===== src/rtl/masked_event_counter.sv =====
// rtl/masked_event_counter.sv - per-channel masked event counter with overflow flags and hit strobe
module masked_event_counter #(
  parameter int NCH  = 4,
  parameter int CW   = 8,
  parameter int SAT  = 0,
  parameter int EDGE = 0
) (
  input  logic              clk,
  input  logic              rst_n,
  input  logic [NCH-1:0]    data,
  input  logic              en,
  input  logic              clr,
  input  logic              mask_wr,
  input  logic [NCH-1:0]    mask_din,
  output logic [NCH*CW-1:0] count,
  output logic [NCH-1:0]    ovf,
  output logic              any_hit
);

  logic [NCH-1:0]         mask_q;
  logic [NCH-1:0]         data_q;
  logic [NCH-1:0]         ev;
  logic [NCH-1:0]         q;
  logic [NCH-1:0][CW-1:0] cnt_q;
  logic [NCH-1:0][CW-1:0] cnt_d;
  logic [NCH-1:0][CW:0]   sum;
  logic [NCH-1:0]         ovf_q;
  logic [NCH-1:0]         ovf_d;
  logic                   hit_q;
  logic                   hit_d;

  // Edge mode only counts a low-to-high transition against last cycle's sample.
  always_comb begin
    if (EDGE != 0) begin
      ev = data & ~data_q;
    end else begin
      ev = data;
    end
    q = {NCH{en}} & mask_q & ev;
  end

  // The extra adder bit is the all-ones detect; it never reaches a register.
  always_comb begin
    cnt_d = cnt_q;
    ovf_d = ovf_q;
    sum   = '0;
    hit_d = 1'b0;
    for (int i = 0; i < NCH; i++) begin
      sum[i] = {1'b0, cnt_q[i]} + {{CW{1'b0}}, 1'b1};
      if (clr) begin
        cnt_d[i] = '0;
        ovf_d[i] = 1'b0;
      end else if (q[i]) begin
        if (!sum[i][CW]) begin
          cnt_d[i] = sum[i][CW-1:0];
        end else begin
          ovf_d[i] = 1'b1;
          if (SAT == 0) begin
            cnt_d[i] = sum[i][CW-1:0];
          end
        end
      end
    end
    if (!clr) begin
      hit_d = |q;
    end
  end

  always_ff @(posedge clk or negedge rst_n) begin
    if (!rst_n) begin
      mask_q <= '1;
      data_q <= '0;
      cnt_q  <= '0;
      ovf_q  <= '0;
      hit_q  <= 1'b0;
    end else begin
      data_q <= data;
      cnt_q  <= cnt_d;
      ovf_q  <= ovf_d;
      hit_q  <= hit_d;
      if (mask_wr) begin
        mask_q <= mask_din;
      end
    end
  end

  assign count   = cnt_q;
  assign ovf     = ovf_q;
  assign any_hit = hit_q;

endmodule


===== config.mk =====
export PLATFORM = asap7
export DESIGN_NAME = masked_event_counter
export DESIGN_NICKNAME = d
export VERILOG_FILES = /design/src/rtl/masked_event_counter.sv
export SDC_FILE = /design/constraint.sdc
export NUM_CORES = 1
export LEC_CHECK = 0
export ABC_AREA = 1
export BUFFER_PORTS_ARGS = -buffer_cell BUFx2_ASAP7_75t_R
export CELL_PAD_IN_SITES_DETAIL_PLACEMENT = 0
export CELL_PAD_IN_SITES_GLOBAL_PLACEMENT = 1
export CORE_ASPECT_RATIO = 0.7
export CORE_MARGIN = 2.5
export CORE_UTILIZATION = 48
export CORNER = BC
export CTS_CLUSTER_DIAMETER = 20
export CTS_CLUSTER_SIZE = 14
export DETAILED_ROUTE_END_ITERATION = 8
export GPL_TIMING_DRIVEN = 0
export MAX_ROUTING_LAYER = M5
export PLACE_DENSITY = 0.94
export SYNTH_ARGS = -nofsm -noshare
export SYNTH_HDL_FRONTEND = slang
export SYNTH_SLANG_ARGS = --single-unit

===== constraint.sdc =====
# times in ps, capacitances in fF
create_clock -name clk -period 285 [get_ports clk]
set_input_delay 28.5 -clock clk [delete_from_list [all_inputs] [get_ports clk]]
set_output_delay 28.5 -clock clk [all_outputs]
set_load 1 [all_outputs]

* After elaboration in Yosys (flattened, before gate mapping)
Index checks and enable logic that the tools add are counted.
** Word-level totals
- Bits in registers :: 41
- Output and inout bits :: 37
- Bits of input ports :: 13
** Cells by class
- Bitwise logic cells :: 2
- Muxes and demuxes :: 21
- Add/sub/neg operators :: 4
- Reductions and logical operators :: 13
** Operator list (count)
- two-way mux 8 bit :: 8
- adder 8 x 1 -> 9 bit (second input constant) :: 4
- nonzero test 2 bit :: 8
- two-way mux 1 bit :: 13
- bitwise AND 4 bit :: 2
- AND reduction 2 bit :: 4
- OR reduction 4 bit :: 1

* Longest topological paths before layout
Gate-level depths: netlist of the first run.
- Depth in word-level cells :: 4
- Mapped depth :: 7
- Mapped depth without buffers :: 6

* Least setup slack after synthesis of the first run
Ideal clock, no wire load.
- Path kind :: register to register
- Start point :: register cnt_q, in the netlist count[0]
- End point :: register cnt_q, in the netlist count[7]
- Required time :: 269.8 ps
- Arrival :: 135.2 ps
- Setup time :: 15.2 ps
- Cell stages (with the launch flop) :: 7
- Period minus slack after synthesis :: 150.4 ps
- Path slack :: 134.6 ps
- Path through :: DFFASRHQNx1 -> NOR2x2 -> NAND2x1 -> INVx1 -> AOI21x1 -> NOR2x1 -> AOI21x1
** Between the ends
- Cells in the longest elaborated chain, start to end :: 3
** Ends and longest elaborated chain
- start: declaration :: line 24 : logic [NCH-1:0][CW-1:0] cnt_q;
- start signal: assignment :: line 78 : cnt_q <= cnt_d;
- adder 8 x 1 -> 9 bit :: line 49 : sum[i] = {1'b0, cnt_q[i]} + {{CW{1'b0}}, 1'b1};
- two-way mux 8 bit :: line 53 : end else if (q[i]) begin
- two-way mux 8 bit :: line 50 : if (clr) begin
Every way passes these cells. The select of a mux whose other input is x is not followed.
A chain may end at the register's enable or synchronous reset.

* Worst setup path in the final report of the first run
- Start point :: register cnt_q, in the netlist count[4]
- End point :: output port count[4]
** RTL lines
- end: declaration :: line 15 : output logic [NCH*CW-1:0] count,
No word-level cell between the ends.

==> summary.txt, run 1 <==
Run status
  • Status: completed

Power and ir drop
  • Switching Fraction: a little over a third
  • Clock power share: 38.5%
  • Comb pwr share: 16.6%
  • LEAKAGE: about 20 nW
  • Peak supply drop: 2.49 mV
  • P_int: 0.000187 W
  • Sw power: approximately 0.00011 W
  • Pwr per Cell Area: between 6000 and 7000 nW/µm²
  • Seq pwr share: about 45%

Worst setup path
  • Cell family with the largest share of critical-path delay: flip-flops
  • CP arrival: 138 ps
  • CP Capture Type: primary output
  • Critical path peak fanout: 5
  • CP peak stage delay: roughly 63 ps
  • Reg2Reg Setup Slack: 121 ps
  • CP cell instances: INVx1 -> BUFx2
  • Kind of critical path: flip-flop to primary output
  • Worst path slowest cell: DFFASRHQNx1
  • Startpoint types: flip-flop
  • Buf/Inv on CP: 2
  • Worst endpoint required time: around 260 ps

Floorplanning
  • Die Area: 191 µm²
  • CORE AREA: ~73 µm²
  • Initial core utilization: 50.6%
  • FP Rows: 26
  • DIE WIDTH: 15.5 µm
  • Die height: 12.3 µm
  • Num ports: 50

Logic synthesis
  • Combinational family with the most area after synthesis: simple AND/OR/NAND/NOR gates
  • Post-synth ARST share: 100%
  • Yosys reg bits: 41
  • Compound-Gate Fraction of Synth Area: around 13%
  • YS warnings: 1
  • Synth cell types: 27
  • Adder-Cell Fraction of Synth Area: 0%
  • Sequential share of the synthesized area: roughly 42%
  • Top post-synthesis cells by area: DFFASRHQNx1, NAND2x1, NOR2x1
  • Synth cell count leaders: INVx1, NAND2x1, DFFASRHQNx1
  • Yosys top cell area share: 42.0%
  • Mapped Cells: around 270
  • Post-synth top flop: DFFASRHQNx1
  • XOR/XNOR Fraction of Synth Area: less than 1%
  • Simple-gate share of the synthesized area: a little over a third
  • Mapped Area: ~37 µm²
  • Area leader, netlist: DFFASRHQNx1
  • Count leader, synth: INVx1
  • Syn_area_per_cell: 0.135 µm²

Cells and area
  • FILL cells: 422
  • Non-filler cells, final: between 400 and 500
  • # nets final: 385
  • Layout area overhead: 20.5%
  • Fraction of layout cells with a size suffix above 1: 28.2%
  • Diode count: 0

Flow run
  • Max cap viols: 0

CTS
  • H-tree depth: 2
  • Clk buf depth: 2
  • CTS tree: done
  • Reg clk slew, reported paths: 27 ps
  • Clock Sinks: 41
  • Clk root buf: BUFx2
  • Later-pin clock latency in the skew report: between 30 and 40 ps
  • Num CTS Buffers: 5

Hold path
  • HP Class: primary input to flip-flop

Global routing
  • GRT Total Usage: 6.11%
  • Vias in the first global route: between 2,000 and 2,500
  • GRT overflow: 0
  • Global-route wire length before repair: between 1000 and 1500 µm
  • Largest net degree at the start of global routing: 42

Route
  • Starting DRT DRC Count: 27
  • # DRC: 0
  • WL/cell: 1.70 µm
  • Drt total wl: 722 µm
  • Vias: 2,470
  • Vias/cell: 5.83
  • DRT Pass-1 Iters: 4
  • Antenna-violating nets left: 0

Timing
  • Final TNS setup: 0 ps
  • Worst-margin pin slew: 142 ps
  • Max-slew headroom: 55.5%
  • Fin Clk Skew: slightly below 3 ps
  • Fin. max-slew vios: 0
  • RSZ-0062 raised after global routing: no
  • Final setup violation count: 0
  • Period utilization: 58.4%
  • Min Tclk post-route: 166 ps
  • Fmax: between 6000 and 7000 MHz
  • Fin. Hold Viols: 0

Placed design
  • GPL Wtd Cong: between 0.5 and 0.6
  • Hpwl dp: 584 µm
  • IO Port Bufs: 47
  • Placed cell count: 413
routing by layer:
metal / up-vias / global-route usage (%) / wire length, µm
M1: 980 / - / -
M7: - / - / 0
M3: 137 / 8.78 / 322
M5: 0 / 1.28 / 29
M4: 35 / 2.89 / 95
M2: 1318 / 10.0 / 274
M6: 0 / - / 0
final timing paths:
| path | cells after the start | from | end |
|---|---|---|---|
| max | 2 | count[4] | count[4] |
| min | 2 | mask_wr | mask_q[2] |
| max reg2reg | 6 | count[0] | count[7] |
| min reg2reg | 1 | ovf[0] | ovf[0] |
| max in group asynchronous | 1 | rst_n | mask_q[0] |
| min in group asynchronous | 1 | rst_n | count[12] |
flip-flops by register name (all words and copies together) (netlist names):
register and cells:
ovf 4, count 32, mask_q 4, any_hit 1
per-stage QoR:
step | util [%] | cell area, µm² | power, W | hold slack [ps] | setup WS (ps)
3_3_place_gp | 59.7 | 43.7 | 0.000183 | 38.2 | 127
4_1_cts | 61.0 | 44.6 | 0.000296 | 6.50 | 117
5_1_grt | 61.0 | 44.6 | 0.000304 | 6.11 | 111
6_report | 61.0 | 44.6 | 0.000293 | 7.85 | 119
2_1_floorplan | - | 38.8 | 0.000170 | 2.71 | 135
3_5_place_dp | 59.7 | 43.7 | 0.000184 | 38.8 | 126
worst reg2reg max path: stages, from the launching register on:
cell and delay, ps:
DFFASRHQNx1 55, NOR2x2 17, NAND2x1 20, INVx1 17, AOI21x1 15, NOR2x1 16, AOI21x1 11
final cells by class:
| cell class | instances | area [µm²] | share of cell area (%) |
|---|---|---|---|
| Buffer | 8 | 0.714 | 1.60 |
| Inverter | 58 | 2.68 | 6.02 |
| Tie cell | 41 | 1.79 | 4.02 |
| Clock buffer | 7 | 0.612 | 1.37 |
| Multi-Input combinational cell | 166 | 18.0 | 40.4 |
| Timing Repair Buffer | 51 | 3.72 | 8.34 |
| Sequential cell | 41 | 15.5 | 34.8 |
| Tap cell | 52 | 1.52 | 3.40 |
power by group through the flow:
stage | combinational, W | clock, W | sequential, W
6_report | 0.0000486 | 0.000113 | 0.000132
5_1_grt | 0.0000516 | 0.000121 | 0.000132
4_1_cts | 0.0000488 | 0.000115 | 0.000132
3_5_place_dp | 0.0000476 | 0 | 0.000136
3_3_place_gp | 0.0000472 | 0 | 0.000136
2_1_floorplan | 0.0000342 | 0 | 0.000136
cells in the final DEF, fill, tap and decap left out:
| cell type | n |
|---|---|
| AO21x1 | 8 |
| INVx1 | 49 |
| TIEHIx1 | 41 |
| AOI211x1 | 2 |
| DFFASRHQNx1 | 41 |
| AND3x2 | 1 |
| AND2x4 | 1 |
| AND2x2 | 10 |
| NOR3x1 | 5 |
| NOR2x1 | 26 |
| BUFx3 | 4 |
| INVx3 | 1 |
| OA21x2 | 2 |
| OAI21x1 | 17 |
| INVx2 | 8 |
| NAND2x2 | 2 |
| AND3x1 | 15 |
| NOR2x2 | 7 |
| OR4x1 | 2 |
| BUFx8 | 1 |
| XOR2x2 | 1 |
| BUFx2 | 60 |
| NOR3x2 | 2 |
| NAND2x1 | 45 |
| AOI21x1 | 15 |
| NAND3x1 | 1 |
| NAND3x2 | 4 |
| BUFx6f | 1 |
kinds of logic (layout without fill, tap and decap cells):
kind of cell	Yosys count	count (layout)
compound gates	44	44
simple gates	121	121
xor+xnor	1	1
other cells	1	41
flops	41	41
buf+inv	66	124
what timing repair did:
action	4_1_cts	5_1_grt
endpoints found under the hold margin	4	0
resized for setup	0	0
hold buffers	4	0
setup buffers	0	0
Power figures use the tool's default switching activity.
==> run 2, diff against run 1 <==
--- a/config.mk
+++ b/config.mk
@@ -11,14 +11,14 @@
 export CELL_PAD_IN_SITES_GLOBAL_PLACEMENT = 1
 export CORE_ASPECT_RATIO = 0.7
 export CORE_MARGIN = 2.5
-export CORE_UTILIZATION = 48
+export CORE_UTILIZATION = 41
 export CORNER = BC
 export CTS_CLUSTER_DIAMETER = 20
 export CTS_CLUSTER_SIZE = 14
 export DETAILED_ROUTE_END_ITERATION = 8
 export GPL_TIMING_DRIVEN = 0
 export MAX_ROUTING_LAYER = M5
-export PLACE_DENSITY = 0.94
+export PLACE_DENSITY = 0.87
 export SYNTH_ARGS = -nofsm -noshare
 export SYNTH_HDL_FRONTEND = slang
 export SYNTH_SLANG_ARGS = --single-unit
==> constraint.sdc (replaced) <==
# times in ps, capacitances in fF
create_clock -name clk -period 150 [get_ports clk]
set_input_delay 15 -clock clk [delete_from_list [all_inputs] [get_ports clk]]
set_output_delay 15 -clock clk [all_outputs]
set_load 1 [all_outputs]
==> summary.txt, run 2 (same netlist as run 1, synthesis figures left out) <==
Timing
  • Fin Clk Skew: 3.15 ps
  • Period utilization: 101%
  • Fin worst setup slack: -1.27 ps
  • Fin. max-slew vios: 0
  • Fin. Hold Viols: 0
  • Fmax: ~6600 MHz
  • Hold WS: ~4.3 ps
  • Max-slew headroom: between 50% and 60%
  • Final setup violation count: 4
  • Min Tclk post-route: 151 ps
  • Worst-margin pin slew: 144 ps
  • Final TNS setup: -3.76 ps
  • RSZ-0062 raised after global routing: yes

Cells and area
  • Non-filler cells, final: 475
  • Layout area overhead: 33.4%
  • Most frequent cells in the layout: BUFx2, BUFx3, DFFASRHQNx1, TIEHIx1, INVx1
  • Max reg flops: 32
  • Diode count: 0
  • Most common cell after layout, fill and taps aside: BUFx2
  • Fraction of layout cells with a size suffix above 1: 39.9%
  • # nets final: about 430
  • FILL cells: slightly above 500
  • Post-layout util: 57.9%

Route
  • Starting DRT DRC Count: 46
  • WL/cell: roughly 1.6 µm
  • Vias: between 2,000 and 3,000
  • Vias/cell: 5.70
  • # DRC: 0
  • DRT Pass-1 Iters: 3
  • Drt total wl: 772 µm
  • Antenna-violating nets left: 0

Hold path
  • WHS Endpoint: count[24]
  • Hold depth: 4
  • HP Start: data[3]
  • HP Class: primary input to flip-flop

Floorplanning
  • Die Area: 212 µm²
  • Initial core utilization: between 40 and 50%
  • DIE WIDTH: 16.4 µm
  • FP Rows: 28
  • CORE AREA: roughly 85 µm²
  • Die height: 12.9 µm
  • Num ports: 50

CTS
  • Later-pin clock latency in the skew report: 43 ps
  • H-tree depth: 2
  • Clk buf depth: 2
  • Clock Sinks: 41
  • CTS tree: done
  • Clk root buf: BUFx4
  • Reg clk slew, reported paths: 18 ps
  • Num CTS Buffers: 5

Global routing
  • Largest net degree at the start of global routing: 42
  • GRT overflow: 0
  • GRT Total Usage: 5.90%
  • Vias in the first global route: around 2,500
  • Global-route wire length before repair: between 1000 and 1500 µm

Placed design
  • IO Port Bufs: 47
  • GPL Wtd Cong: 0.549
  • Pre-CTS setup slack: -8.36 ps
  • Placed cell count: 417
  • Hpwl dp: about 600 µm

Flow run
  • Max cap viols: 0

Worst setup path
  • Critical path peak fanout: 3
  • Reg-to-reg startpoint: count[24]
  • Worst path slowest cell: DFFASRHQNx1
  • CP peak stage delay: just under 50 ps
  • CP cell instances: NOR2x1 -> NAND2x2 -> BUFx3 -> NOR2x1 -> AO21x1 -> AOI21x1
  • FF-to-FF path depth: 6
  • Most numerous cell on the critical path: NOR2x1
  • CP Capture Type: flip-flop
  • Reg2Reg Setup Slack: -1 ps
  • Worst R2R End: count[31]
  • CP arrival: 180 ps
  • Kind of critical path: flip-flop to flip-flop
  • Worst endpoint required time: 179 ps
  • Startpoint types: flip-flop

Power and ir drop
  • Peak supply drop: 6.50 mV
  • Pwr per Cell Area: between 10,000 and 15,000 nW/µm²
  • LEAKAGE: 26.6 nW

Run status
  • Status: finished, violations left
  • Failing checks: setup timing
## run 2: cell types whose count changed in the layout (fill, tap and decap cells not counted), sizes merged
| cell | delta |
|---|---|
| BUF | +46 |
| INV | +1 |
## run 2: per-stage QoR
stage	area [µm²]	total power [W]
floorplan	38.8	0.000323
global placement	43.9	0.000349
detailed placement	43.9	0.000349
CTS	47.4	0.000622
global route	49.4	0.000646
finish	49.4	0.000626
## run 2: area by class of cell
| type | instances | area [µm²] | share of cell area, % |
|---|---|---|---|
| Multi-Input combinational cell | 166 | 18.4 | 37.2 |
| Sequential cell | 41 | 15.5 | 31.5 |
| Timing Repair Buffer | 97 | 7.65 | 15.5 |
| Inverter | 58 | 2.81 | 5.70 |
| Tie cell | 41 | 1.79 | 3.63 |
| Tap cell | 56 | 1.63 | 3.31 |
| Clock buffer | 7 | 0.758 | 1.54 |
| Buffer | 8 | 0.729 | 1.48 |
| Clock inverter | 1 | 0.0729 | 0.148 |
## run 2: worst max-delay path: cells and delay by family, from the launching register on
kind / cells / cell delay (ps)
flops: 1 / 49
simple gates: 3 / 46
compound gates: 2 / 26
buf+inv: 1 / 16
## run 2: worst max-delay path by stage
stage	from	to	slack, ps	depth (start not counted)
floorplan	count[16]	count[20]	0.08	5
global placement	count[24]	count[30]	-7	6
detailed placement	count[24]	count[30]	-8	6
CTS	count[24]	count[30]	-3	6
global route	count[0]	count[7]	-5	6
finish	count[24]	count[31]	-1	6
## run 2: timing repair
item                                    4_1_cts  5_1_grt
gates resized for setup                       6       13
pin swaps                                     9       13
endpoints found under the setup margin       17       32
hold endpoints to repair                     11        0
setup buffers                                17       19
hold buffers                                 14        0
## run 2: routing by layer
layer / track usage [%] / wire, µm / up-vias
M7: - / 0 / -
M5: 1.37 / 30 / 0
M3: 8.78 / 360 / 133
M2: 9.84 / 298 / 1468
M4: 2.13 / 82 / 35
M6: - / 0 / 0
M1: - / - / 1073
## run 2: report_power, final
group          internal (W)  switching (W)
sequential         0.000244     0.00000644
clock              0.000122       0.000138
combinational     0.0000458      0.0000697
